### src/rtl/fifo_rd_stream.sv
// Pulls words from a FIFO with a registered 1-cycle read port and presents them on a
// valid/ready stream through a 2-entry buffer, sustaining one word per cycle.
module fifo_rd_stream #(
   parameter int WIDTH = 32
) (
   input  logic             clk,
   input  logic             rst_n,
   input  logic [WIDTH-1:0] fifo_rdata,
   input  logic             fifo_empty,
   output logic             fifo_re,
   output logic [WIDTH-1:0] m_data,
   output logic             m_valid,
   input  logic             m_ready,
   output logic [15:0]      word_cnt
);

   logic [1:0]       occ_q, occ_d;
   logic             inflight_q, inflight_d;
   logic [WIDTH-1:0] head_q, head_d;
   logic [WIDTH-1:0] tail_q, tail_d;
   logic [15:0]      cnt_q, cnt_d;
   logic             pop;
   logic [1:0]       occ_after_pop;
   logic [2:0]       level;

   always_comb begin
      pop           = (occ_q != 2'd0) & m_ready;
      occ_after_pop = occ_q - {1'b0, pop};
      // Words committed after this edge: buffered plus the one arriving, minus the one leaving.
      level         = {1'b0, occ_q} + {2'b00, inflight_q} - {2'b00, pop};
      fifo_re       = ~fifo_empty & rst_n & (level < 3'd2);

      head_d = head_q;
      tail_d = tail_q;
      if (pop && (occ_q == 2'd2)) begin
         head_d = tail_q;
      end
      // The arriving word lands behind whatever survives this edge's pop.
      if (inflight_q) begin
         if (occ_after_pop == 2'd0) begin
            head_d = fifo_rdata;
         end else begin
            tail_d = fifo_rdata;
         end
      end

      occ_d      = level[1:0];
      inflight_d = fifo_re;
      cnt_d      = cnt_q + {15'd0, pop};
   end

   always_ff @(posedge clk or negedge rst_n) begin
      if (!rst_n) begin
         occ_q      <= 2'd0;
         inflight_q <= 1'b0;
         head_q     <= '0;
         tail_q     <= '0;
         cnt_q      <= 16'd0;
      end else begin
         occ_q      <= occ_d;
         inflight_q <= inflight_d;
         head_q     <= head_d;
         tail_q     <= tail_d;
         cnt_q      <= cnt_d;
      end
   end

   assign m_valid  = (occ_q != 2'd0);
   assign m_data   = head_q;
   assign word_cnt = cnt_q;

endmodule

### config.mk
export PLATFORM = asap7
export DESIGN_NAME = fifo_rd_stream
export DESIGN_NICKNAME = d
export VERILOG_FILES = /design/src/rtl/fifo_rd_stream.sv
export SDC_FILE = /design/constraint.sdc
export NUM_CORES = 1
export LEC_CHECK = 0
export BUFFER_PORTS_ARGS = -buffer_cell BUFx2_ASAP7_75t_R
export CORE_ASPECT_RATIO = 1.5
export CORE_MARGIN = 1
export CORE_UTILIZATION = 60
export CORNER = BC
export CTS_BUF_LIST = BUFx4_ASAP7_75t_R
export DETAILED_ROUTE_END_ITERATION = 6
export HOLD_SLACK_MARGIN = 5.0
export PLACE_DENSITY_LB_ADDON = 0.15
export SLEW_MARGIN = 5
export SYNTH_ARGS = -nofsm -noshare
export SYNTH_HDL_FRONTEND = slang
export SYNTH_SLANG_ARGS = --single-unit
### constraint.sdc
# times in ps, capacitances in fF
create_clock -name clk -period 450 [get_ports clk]
set_input_delay 45 -clock clk [delete_from_list [all_inputs] [get_ports clk]]
set_output_delay 45 -clock clk [all_outputs]
set_load 3 [all_outputs]
Word level (Yosys, flattened, before mapping)
Index checks and enable logic that the tools add are counted.
Widths: inputs -> output; s select.

operators by class
  add/subtract/negate cells = 4
  order comparisons = 1
  eq/ne operators = 1
  muxes and demuxes = 3
  bitwise operators = 5
  reduce and logical (&&, ||, !) cells = 4

operator list
  kind                number
  $mux 32             3
  $add 16x1->16       1
  $add 2x1->3         1
  $and 1x1->1         3
  $lt 3x2->1 const B  1
  $sub 3x1->3         1
  $eq 2x2->1 const B  1
  $logic_not 2->1     1
  $not 1->1           2
  $reduce_and 2->1    1
  $reduce_bool 2->1   1
  $sub 2x1->2         1
  $logic_and 1x1->1   1

word-level totals
  register bits after elaboration = 83
  bits of input ports = 36
  output and inout port bits = 50
  word-level logic and storage cells = 23

Depth between registers and ports, before layout
Gate-level depths: netlist of the first run.

  depth after elaboration = 6
  depth in mapped cells = 6
  depth with buffers taken out = 4

Worst setup path after synthesis of the first run
OpenSTA, ideal clock, no wires.

  kind = register to register
  from = register occ_q[0]
  to = register cnt_q[13] (netlist: word_cnt[13])
  library setup time = 15.4 ps
  data arrival time = 179.0 ps
  required time = 434.6 ps
  setup slack = 255.6 ps
  stages on the path, launching flop included = 6
  path buffers = 1
  clock period less this slack = 194.4 ps
  path through = DFFASRHQNx1 > AND2x4 > OR5x1 > BUFx6f > OR5x1 > XNOR2x1

between the ends
  cells in the longest elaborated chain, start to end = 3

RTL lines
  what                      line  RTL
  start: declaration        17    logic [1:0] occ_q, occ_d;
  start signal: assignment  54    occ_q <= 2'd0;
  start signal: assignment  60    occ_q <= occ_d;
  $reduce_bool 2->1         27    pop = (occ_q != 2'd0) & m_ready;
  $and 1x1->1               27
  $add 16x1->16             49    cnt_d = cnt_q + {15'd0, pop};
  named net cnt_d[13]       21    logic [15:0] cnt_q, cnt_d;
  end signal: assignment    64    cnt_q <= cnt_d;
  end: declaration          21

The timed path passes the listed nets, and every way through them passes these cells.
A chain may end at the register's enable or synchronous reset.

Final worst setup path of the first run
  from = register occ_q[0]
  to = register tail_q[11]

between the ends
  cells in the longest elaborated chain, start to end = 6

RTL lines
  what                                   line  RTL
  $reduce_bool 2->1                      27
  $and 1x1->1                            27
  $sub 2x1->2 (*)                        28    occ_after_pop = occ_q - {1'b0, pop};
  $logic_not 2->1 (*)                    40    if (occ_after_pop == 2'd0) begin
  $not 1->1 (no source line) (*)         -
  $reduce_and 2->1 (no source line) (*)  -
  end signal: assignment                 63    tail_q <= tail_d;
  end: declaration                       20    logic [WIDTH-1:0] tail_q, tail_d;

Mark *: on every way between the ends. The rest lies on a longest branch, timed or not.

==> results of run 1 <==
## worst max-delay path, cell delays in order (launching register included)
cell         delay (ps)
DFFASRHQNx1          60
OA21x2               57
NOR2x2               99
NOR2x1               21
AO21x1               16
## timing repair
action / 4_1_cts / 5_1_grt
endpoints found under the hold margin: 3 / 1
hold buffers: 1 / 1
resized for setup: 0 / 0
## placed cells by master, fill, tap and decap left out, types with 4 or more instances in the layout
master and count:
OR3x1 5, BUFx2 87, INVx1 86, DFFASRHQNx1 83
BUFx4 10, OR5x1 5, TIEHIx1 83, XNOR2x1 6
AO32x1 32, OA21x2 4, AO21x1 36, NOR2x1 32
AOI21x1 31, BUFx3 4, OR4x1 7, XNOR2x2 8
## per-layer routing
metal / GRT usage, % / share of wire (%) / up-vias
M3: 20.5 / 53 / 302
M1: - / - / 1437
M4: 3.53 / 11 / 59
M7: 0 / 0 / -
M2: 19.6 / 31 / 2142
M6: 0 / 0 / 0
M5: 4.47 / 5.3 / 0
## path summary, 6_finish.rpt
kind                                   end     startpoint
worst max-delay path            tail_q[11]       occ_q[0]
worst min-delay path             tail_q[4]  fifo_rdata[4]
worst max register to register  tail_q[11]       occ_q[0]
worst min register to register   m_data[4]      m_data[4]
max in group asynchronous        m_data[0]          rst_n
min in group asynchronous       m_data[24]          rst_n
## sequential cells by signal, indices dropped and copies added, names as in the netlist
name        count
m_data         32
tail_q         32
word_cnt       16
occ_q           2
inflight_q      1
## where the power goes
| part | switching (mW) | total [mW] | internal (mW) | leakage (nW) |
|---|---|---|---|---|
| clock | 0.0958 | 0.154 | 0.0584 | 1.01 |
| combinational | 0.196 | 0.381 | 0.185 | 18.3 |
| sequential | 0.0962 | 0.528 | 0.432 | 9.82 |
| total | 0.388 | 1.06 | 0.676 | 29.2 |
## kinds of logic after synthesis
| group | share of synthesized area [%] |
|---|---|
| simple gates | 9.85 |
| buf+inv | 9.72 |
| xor+xnor | 4.17 |
| flops | 56.3 |
| other cells | 0.0782 |
| compound gates | 19.9 |
## through the flow
step           power [mW]  worst slack [ps]  instance area (um2)  hold WS, ps  std cells
2_1_floorplan       0.810               256                 59.5         28.1        451
3_3_place_gp        0.908               179                 66.9         39.3        604
3_5_place_dp        0.917               176                 66.9         39.5        604
4_1_cts              1.07               177                 68.4         6.52        620
5_1_grt              1.10               156                 68.4         6.31        621
6_report             1.06               171                 68.4         8.48        621
## cell type report
class | instances | area (um2) | area share (%)
clock inverter | 5 | 0.365 | 0.533
clock buffer | 10 | 1.02 | 1.49
tie | 83 | 3.63 | 5.31
tap | 86 | 2.51 | 3.67
multi-input combinational | 177 | 19.0 | 27.7
sequential | 83 | 31.5 | 46.0
inverter | 86 | 3.76 | 5.50
timing repair buffer | 91 | 6.69 | 9.78
==> summary.txt, run 1 <==
Area leader, netlist - DFFASRHQNx1
Status - finished, final reports clean
Share of Yosys cell area claimed by the top area cell type - 56.3%
Sequential share of the synthesized area - 56.3%
M4 wire len - 121 um
Critical Path Start Type - register
Via-per-instance ratio - 6.34
P_leak - 29.2 nW
Die Height - 13.8 um
Num CTS Buffers - 9
DRT antenna net count - 0
NumNets Final - 567
CTS root buffer - BUFx4
Post-CTS Setup Repair Bufs - 0
DR vias - 3940
Port Buffers - 85
Main area contributors after synthesis - DFFASRHQNx1 56%, INVx1 6.7%, AO32x1 6.7%
Post-Syn Instances - 369
Starting DRT DRC Count - 154
Final period utilization - 62.0%
Hold/Removal Path Class - in2reg
FP Rows - 43
M3 Wirelength - 557 um
Max clock buf depth - 2
Most common cell in the synthesized netlist - INVx1
Detailed placer's ending HPWL - 757 um
First-pass GRT wire length - 1740 um
Ys async rst share - 100%
Largest net degree at the start of global routing - 65
Netlist cell types - 22
Synthesized area - 55.9 um2
Number of diodes - 0
Syn Area/Cell - 0.152 um2
Commonest cells in the netlist - 86 x INVx1, 83 x DFFASRHQNx1, 36 x AO21x1
#FFs+latches synth - 83
Max VDD drop - 5.21 mV
DRC violations left - 0
CTS Sinks - 83
CTS tree - built
Max Cap Viol - 0
Reg2reg setup slack - 171 ps
CP required - 484 ps
Drt pass-1 iters - 4
Initial core utilization - 61.5%
RSZ-0062 raised after global routing - no
Io pins - 86
Ys Warns - 1
Placer Congestion - 0.551
Floorplan core area - 90.9 um2
R2r worst-path depth - 4
Die X - 9.88 um
Clock transition at path regs - 20 ps
Worst-margin pin slew - 203 ps
Hold path depth - 2
Grt total ovfl - 0
Area growth from synthesis to layout - 22.3%
Final Max Slew Viols - 0
Fillers - 469
Min cycle time layout - 279 ps
Power per standard cell area - 15500 nW/um2
Clock Latency Late Sink - 48 ps
Die area - 137 um2
Gr usage total - 9.78%
Vias in the first global route - 3739
Htree depth - 3
Final wirelength - 1060 um
Post-synth top flop - DFFASRHQNx1
Arr. time, crit path - 313 ps
Max_slew headroom - 36.6%
Max Fclk - 3.59 GHz
Final Hold Vio Count - 0
Worst Path Max Fanout - 63
Clk_skew - 2.84 ps
Final setup fails - 0
M2 wire length - 323 um
CP Capture Type - register
Setup TNS - 0 ps
Util after Layout - 75.3%
Share of layout cells above drive strength 1 - 23.2%
WL/cell - 1.70 um
CP Class - reg2reg
Power figures use the tool's default switching activity.
==> inputs of run 2 (changes only) <==
--- a/config.mk
+++ b/config.mk
@@ -8,7 +8,7 @@
 export BUFFER_PORTS_ARGS = -buffer_cell BUFx2_ASAP7_75t_R
 export CORE_ASPECT_RATIO = 1.5
 export CORE_MARGIN = 1
-export CORE_UTILIZATION = 60
+export CORE_UTILIZATION = 52
 export CORNER = BC
 export CTS_BUF_LIST = BUFx4_ASAP7_75t_R
 export DETAILED_ROUTE_END_ITERATION = 6
==> constraint.sdc (replaced) <==
# times in ps, capacitances in fF
create_clock -name clk -period 240 [get_ports clk]
set_input_delay 24 -clock clk [delete_from_list [all_inputs] [get_ports clk]]
set_output_delay 24 -clock clk [all_outputs]
set_load 3 [all_outputs]
==> run 2 against run 1 <==
Effect of this change: clock skew grew 0.094 ps; via count grew 7.2%; setup slack lost 140 ps; global-route usage shrank 0.14 points; die area grew 13%; sequential share of layout area shrank 3.5 points; combinational power grew 97%; sequential power grew 86%; maximum frequency grew 31%; final area grew 8.2%; highest routed layer unchanged.
==> summary.txt, run 2 (synthesized netlist as in run 1, its figures left out) <==
Arr. time, crit path - 247 ps (-65 ps)
Flop pwr share - 48.7% (-1.0 points)
NumNets Final - 639 (+13%)
CP required - 274 ps (-210 ps)
Worst-margin pin slew - 133 ps (-69.4 ps)
CP Capture Type - register
First-pass GRT wire length - 1930 um (+11%)
Final wirelength - 1140 um (+7.8%)
Max_slew headroom - 58.3% (+22 points)
Max Fclk - 4.68 GHz (+31%)
Share of layout cells above drive strength 1 - 32.3% (+9.1 points)
CP Class - reg2reg
Detailed placer's ending HPWL - 746 um (-1.5%)
Comb pwr share - 37.2% (+1.4 points)
R2r worst-path depth - 4 (unchanged)
Num CTS Buffers - 9 (unchanged)
Gr usage total - 9.64% (-0.14 points)
Status - finished, final reports clean
RR Startpoint - occ_q[1]
Max VDD drop - 5.52 mV (+5.9%)
Die X - 10.5 um (+5.9%)
Htree depth - 3 (unchanged)
Placer Congestion - 0.537 (-2.5%)
FP Rows - 46 (+7.0%)
Max Cap Viol - 0 (unchanged)
Clock transition at path regs - 19 ps (about the same)
Final Hold Vio Count - 0 (unchanged)
Final period utilization - 89.0% (+27 points)
Final setup fails - 0 (unchanged)
Setup TNS - 0 ps (unchanged)
Switching Fraction - 35.9% (-0.61 points)
Port Buffers - 85 (unchanged)
Most common cell after layout, fill and taps aside - BUFx2
Post-CTS Setup Repair Bufs - 0 (unchanged)
Initial core utilization - 53.5% (-8.1 points)
Clk_skew - 2.93 ps (+0.0943 ps)
Internal power - 1.30 mW (+92%)
WL/cell - 1.63 um (-4.2%)
Critical Path Start Type - register
DRC violations left - 0 (unchanged)
Worst Path Max Fanout - 13 (-79%)
Max clock buf depth - 2 (unchanged)
Util after Layout - 70.8% (-4.5 points)
Vias in the first global route - 4331 (+16%)
Power per standard cell area - 27300 nW/um2 (+76%)
Worst Setup SP - occ_q[1]
Min cycle time layout - 214 ps (-65.4 ps)
Commonest non-fill, non-tap cells in the layout - 153 x BUFx2, 86 x INVx1, 83 x DFFASRHQNx1, 83 x TIEHIx1, 36 x AO21x1
DR vias - 4225 (+7.2%)
Via-per-instance ratio - 6.04 (-4.7%)
Io pins - 86 (unchanged)
Area growth from synthesis to layout - 32.4%
Grt total ovfl - 0 (unchanged)
CTS tree - built
CTS-repair resized insts - 0 (unchanged)
Hold/Removal Path Class - in2async
Hold buffers post-CTS - 68 (+67)
Final Max Slew Viols - 0 (unchanged)
Starting DRT DRC Count - 119 (-23%)
P_leak - 32.7 nW (+12%)
Number of diodes - 0 (unchanged)
Net Switching - 0.725 mW (+87%)
Reg2reg setup slack - 26 ps (-145 ps)
CTS root buffer - BUFx4
DRT antenna net count - 0 (unchanged)
CP endpoint - word_cnt[8]
CTS Sinks - 83 (unchanged)
FF-to-FF End - word_cnt[8]
RSZ-0062 raised after global routing - no
Clock Power Share - 14.1% (-0.4 points)
Clock Latency Late Sink - 47 ps (about the same)
Die area - 154 um2 (+13%)
Drt pass-1 iters - 4 (unchanged)
Die Height - 14.7 um (+6.3%)
Largest net degree at the start of global routing - 84 (+29%)
Floorplan core area - 105 um2 (+15%)
run 2: cell count changes in the layout (fill, tap and decap cells not counted):
cell	before	now
INVx2	2	3
INVx4	2	0
BUFx3	4	8
BUFx4	10	11
BUFx6f	0	2
BUFx2	87	153
run 2: worst max-delay path, stage by stage, from the launching register on:
cell	delay, ps
DFFASRHQNx1	56
AND2x4	22
OR5x1	59
OR5x1	39
XNOR2x2	22
run 2: stage by stage:
step / std cells / area, um2 / total power [mW] / hold WS [ps] / setup WS, ps
floorplan: 451 / 59.5 / 1.52 / 7.10 / 45.6
global placement: 616 / 67.7 / 1.71 / 37.9 / 31.8
detailed placement: 616 / 67.7 / 1.72 / 37.3 / 30.8
CTS: 699 / 74.0 / 2.03 / 12.0 / 28.0
global route: 699 / 74.0 / 2.09 / 8.63 / 22.2
finish: 699 / 74.0 / 2.02 / 5.47 / 26.5
run 2: how the worst min path moves through the flow:
| stage | startpoint | endpoint | slack, ps |
|---|---|---|---|
| after global routing | rst_n | m_data[29] | 9 |
| after global placement | fifo_empty | inflight_q | 38 |
| final | rst_n | m_data[29] | 5 |
| after floorplan | rst_n | inflight_q | 7 |
| after detailed placement | fifo_empty | inflight_q | 37 |
| after CTS | fifo_rdata[29] | tail_q[29] | 12 |
run 2: layer usage:
metal  GRT usage, %  wire length, um  vias up
M7                0                0        -
M6                0                0        0
M5             3.85               61        0
M4             2.87              107       63
M3             20.5              601      290
M2             20.0              370     2291
M1                -                -     1581
run 2: cell type report:
class | count | area (um2)
repair buffers | 163 | 12.1
well taps | 92 | 2.68
clock inverters | 4 | 0.248
clock buffers | 11 | 1.12
tie cells | 83 | 3.63
fillers | 549 | 30.6
inverters | 86 | 3.76
multi-input cells | 177 | 19.0
flip-flops and latches | 83 | 31.5
run 2: power by group through the flow:
stage	Clock, mW	Sequential (mW)	Combinational (mW)
after floorplan	0	0.969	0.549
after global placement	0	0.993	0.718
after detailed placement	0	0.999	0.726
after CTS	0.288	0.984	0.753
after global routing	0.305	0.999	0.787
final	0.286	0.984	0.751
==> inputs of run 3 (changes only) <==
--- a/config.mk
+++ b/config.mk
@@ -5,10 +5,11 @@
 export SDC_FILE = /design/constraint.sdc
 export NUM_CORES = 1
 export LEC_CHECK = 0
+export ABC_AREA = 1
 export BUFFER_PORTS_ARGS = -buffer_cell BUFx2_ASAP7_75t_R
 export CORE_ASPECT_RATIO = 1.5
 export CORE_MARGIN = 1
-export CORE_UTILIZATION = 52
+export CORE_UTILIZATION = 58
 export CORNER = BC
 export CTS_BUF_LIST = BUFx4_ASAP7_75t_R
 export DETAILED_ROUTE_END_ITERATION = 6
==> constraint.sdc (replaced) <==
# times in ps, capacitances in fF
create_clock -name clk -period 200 [get_ports clk]
set_input_delay 20 -clock clk [delete_from_list [all_inputs] [get_ports clk]]
set_output_delay 20 -clock clk [all_outputs]
set_load 3 [all_outputs]
==> run 3 against run 2 <==
Effect of this change: the flow now finishes with violations (setup timing); critical path type is now reg2out; largest cell class unchanged; via count is 7.5% higher; combinational power is 92% higher; non-clock buffer count is 34 higher; first-iteration DRC count is 27% lower; sequential share of layout area is 4.0 points lower; setup slack worse by 50 ps; clock power is 30% higher; hold slack better by 0.89 ps; routed wire length is 7.4% higher.
==> summary.txt, run 3 <==
Status - complete, but fails checks
Failing checks - setup timing
Final period utilization - 112%
Max VDD drop - 9.00 mV (+63%)
Area leader, netlist - DFFASRHQNx1
Netlist cell types - 26 (+18%)
Clk_skew - 3.89 ps (+0.962 ps)
Max Fclk - 4.48 GHz
Worst Path Max Fanout - 5 (-8)
Area growth from synthesis to layout - 33.7%
Commonest non-fill, non-tap cells in the layout - 172 x BUFx2, 90 x INVx1, 83 x DFFASRHQNx1, 83 x TIEHIx1, 38 x OAI21x1
Gr usage total - 10.2% (+0.53 points)
DRT antenna net count - 0 (unchanged)
Largest family of logic cells by synthesized area - compound AO/OA/AOI/OAI gates
Hold/Removal Path Class - in2reg
Pre-CTS setup slack - 11.1 ps (-19.7 ps)
CP Class - reg2out
Placer Congestion - 0.543 (+1.2%)
CTS tree - built
Clock Latency Late Sink - 48 ps (about the same)
DR vias - 4541 (+7.5%)
Final wirelength - 1230 um (+7.4%)
Die area - 151 um2 (-1.8%)
M4 wire len - 121 um (+13%)
Sequential share of the synthesized area - 51.5% (-4.7 points)
Adder-Cell Fraction of Synth Area - 0% (unchanged)
Max Used Layer - M5
M2 wire length - 391 um (+5.7%)
Arr. time, crit path - 203 ps (-44 ps)
Hold WS - 6.36 ps (+0.889 ps)
Port Buffers - 85 (unchanged)
P_leak - 38.2 nW (+17%)
Main area contributors after synthesis - DFFASRHQNx1 52%, AOI22x1 7.6%, OAI21x1 7.3%
CP cell instances - BUFx3 > NAND2x2 > AOI21x1 > OAI21x1 > XOR2x2 > NOR2x1 > BUFx3
Most common cell after layout, fill and taps aside - BUFx2
Starting DRT DRC Count - 87 (-27%)
Max_slew headroom - 49.0% (-9.3 points)
Die X - 10.4 um (-0.87%)
CP dominant cell by count - BUFx3
Max Cap Viol - 0 (unchanged)
Worst setup margin - -23.3 ps (-49.8 ps)
Compound-gate portion of the synthesized area - 21.0% (+1.1 points)
Drt pass-1 iters - 4 (unchanged)
Non-Filler Cell Area, Final - 81.6 um2 (+10%)
Ys Warns - 1 (unchanged)
Io pins - 86 (unchanged)
Synthesized area - 61.0 um2 (+9.1%)
Htree depth - 3 (unchanged)
Grt total ovfl - 0 (unchanged)
Post-Syn Instances - 404 (+9.5%)
Critical Path Start Type - register
Worst-margin pin slew - 163 ps (+29.6 ps)
CP Capture Type - output port
Post-synth top flop - DFFASRHQNx1
CP required - 180 ps (-94 ps)
Num CTS Buffers - 9 (unchanged)
NumNets Final - 707 (+11%)
Initial core utilization - 59.1% (+5.6 points)
Largest net degree at the start of global routing - 84 (unchanged)
RSZ-0062 raised after global routing - yes
Power per standard cell area - 35900 nW/um2 (+32%)
Floorplan core area - 103 um2 (-1.3%)
WL/cell - 1.60 um (-2.3%)
CTS root buffer - BUFx4
M3 Wirelength - 671 um (+12%)
DRC violations left - 0 (unchanged)
First-pass GRT wire length - 1990 um (+3.1%)
Final setup fails - 1 (+1)
Share of Yosys cell area claimed by the top area cell type - 51.5% (-4.7 points)
Util after Layout - 79.0% (+8.3 points)
CP max stage delay - 44 ps (-15 ps)
Max clock buf depth - 2 (unchanged)
XOR/XNOR share of the synthesized area - 2.89% (-1.3 points)
Min cycle time layout - 223 ps
Final Max Slew Viols - 0 (unchanged)
#FFs+latches synth - 83 (unchanged)
FP Rows - 46 (unchanged)
Syn Area/Cell - 0.151 um2 (-0.31%)
Vias in the first global route - 4328 (-0.069%)
CTS Sinks - 83 (unchanged)
Slowest cell on crit path - DFFASRHQNx1
Final Hold Vio Count - 0 (unchanged)
Clock transition at path regs - 20 ps (about the same)
Number of diodes - 0 (unchanged)
Dpl cell area - 72.3 um2 (+6.8%)
Commonest cells in the netlist - 90 x INVx1, 83 x DFFASRHQNx1, 38 x OAI21x1
Tot Pwr - 2.93 mW (+45%)
Most common cell in the synthesized netlist - INVx1
Via-per-instance ratio - 5.91 (-2.2%)
Simple-gate share of the synthesized area - 13.7% (+3.8 points)
Share of layout cells above drive strength 1 - 34.5% (+2.2 points)
Ys async rst share - 100% (unchanged)
Die Height - 14.6 um (-0.93%)
Detailed placer's ending HPWL - 807 um (+8.2%)
-- run 3: per-layer routing --
layer	vias up	GRT usage (%)
M2	2439	21.2
M3	304	22.1
M6	0	0
M4	54	3.00
M5	0	3.19
M1	1744	-
M7	-	0
-- run 3: cell type report --
cell class | count | area [um2]
clock buffer | 12 | 1.22
clock inverter | 4 | 0.321
fill | 509 | 21.7
inverter | 93 | 4.13
multi-input combinational | 204 | 23.1
sequential | 83 | 31.5
tap | 92 | 2.68
tie | 83 | 3.63
timing repair buffer | 197 | 15.1
-- run 3: final timing paths --
kind | start | end | slack [ps] | cells past startpoint
worst max register to register | occ_q[1] | m_data[2] | 2 | 8
worst min register to register | m_data[27] | m_data[27] | 38 | 1
worst max-delay path | occ_q[1] | fifo_re | -23 | 7
worst min-delay path | fifo_rdata[26] | tail_q[26] | 6 | 4
min in group asynchronous | rst_n | m_data[22] | 9 | 4
max in group asynchronous | rst_n | m_data[1] | 134 | 4
-- run 3: critical path: cells and delay by family, from the launching register on --
kind	cells	cell delay (ps)
and+or+nand+nor	2	20
DFF	1	44
xor gates and xnor gates	1	28
buffers and inverters	2	38
AOI/OAI and AO/OA	2	23
-- run 3: what timing repair did --
item                       CTS  global route
hold buffers                80             8
pin swaps                    7             9
setup endpoints to repair    1             3
hold endpoints to repair   111            10
cloned                       0             0
gates resized for setup      2             4
setup buffers                7             6
-- run 3: cells by family after synthesis --
group | Yosys count
buffers and inverters | 116
AO/OA/AOI/OAI | 110
flip-flops | 83
AND/OR/NAND/NOR | 83
XOR/XNOR | 11
other | 1
-- run 3: power breakdown --
group          total [mW]  internal (mW)  switching [mW]
registers            1.12          0.952           0.168
logic                1.44          0.614           0.825
clock network       0.373          0.154           0.219
-- run 3: stage by stage --
| step | cells | TNS, ps |
|---|---|---|
| after CTS | 755 | -23.5 |
| after global placement | 652 | 0 |
| after detailed placement | 652 | 0 |
| after global routing | 768 | -31.4 |
| final | 768 | -23.3 |
| after floorplan | 486 | 0 |
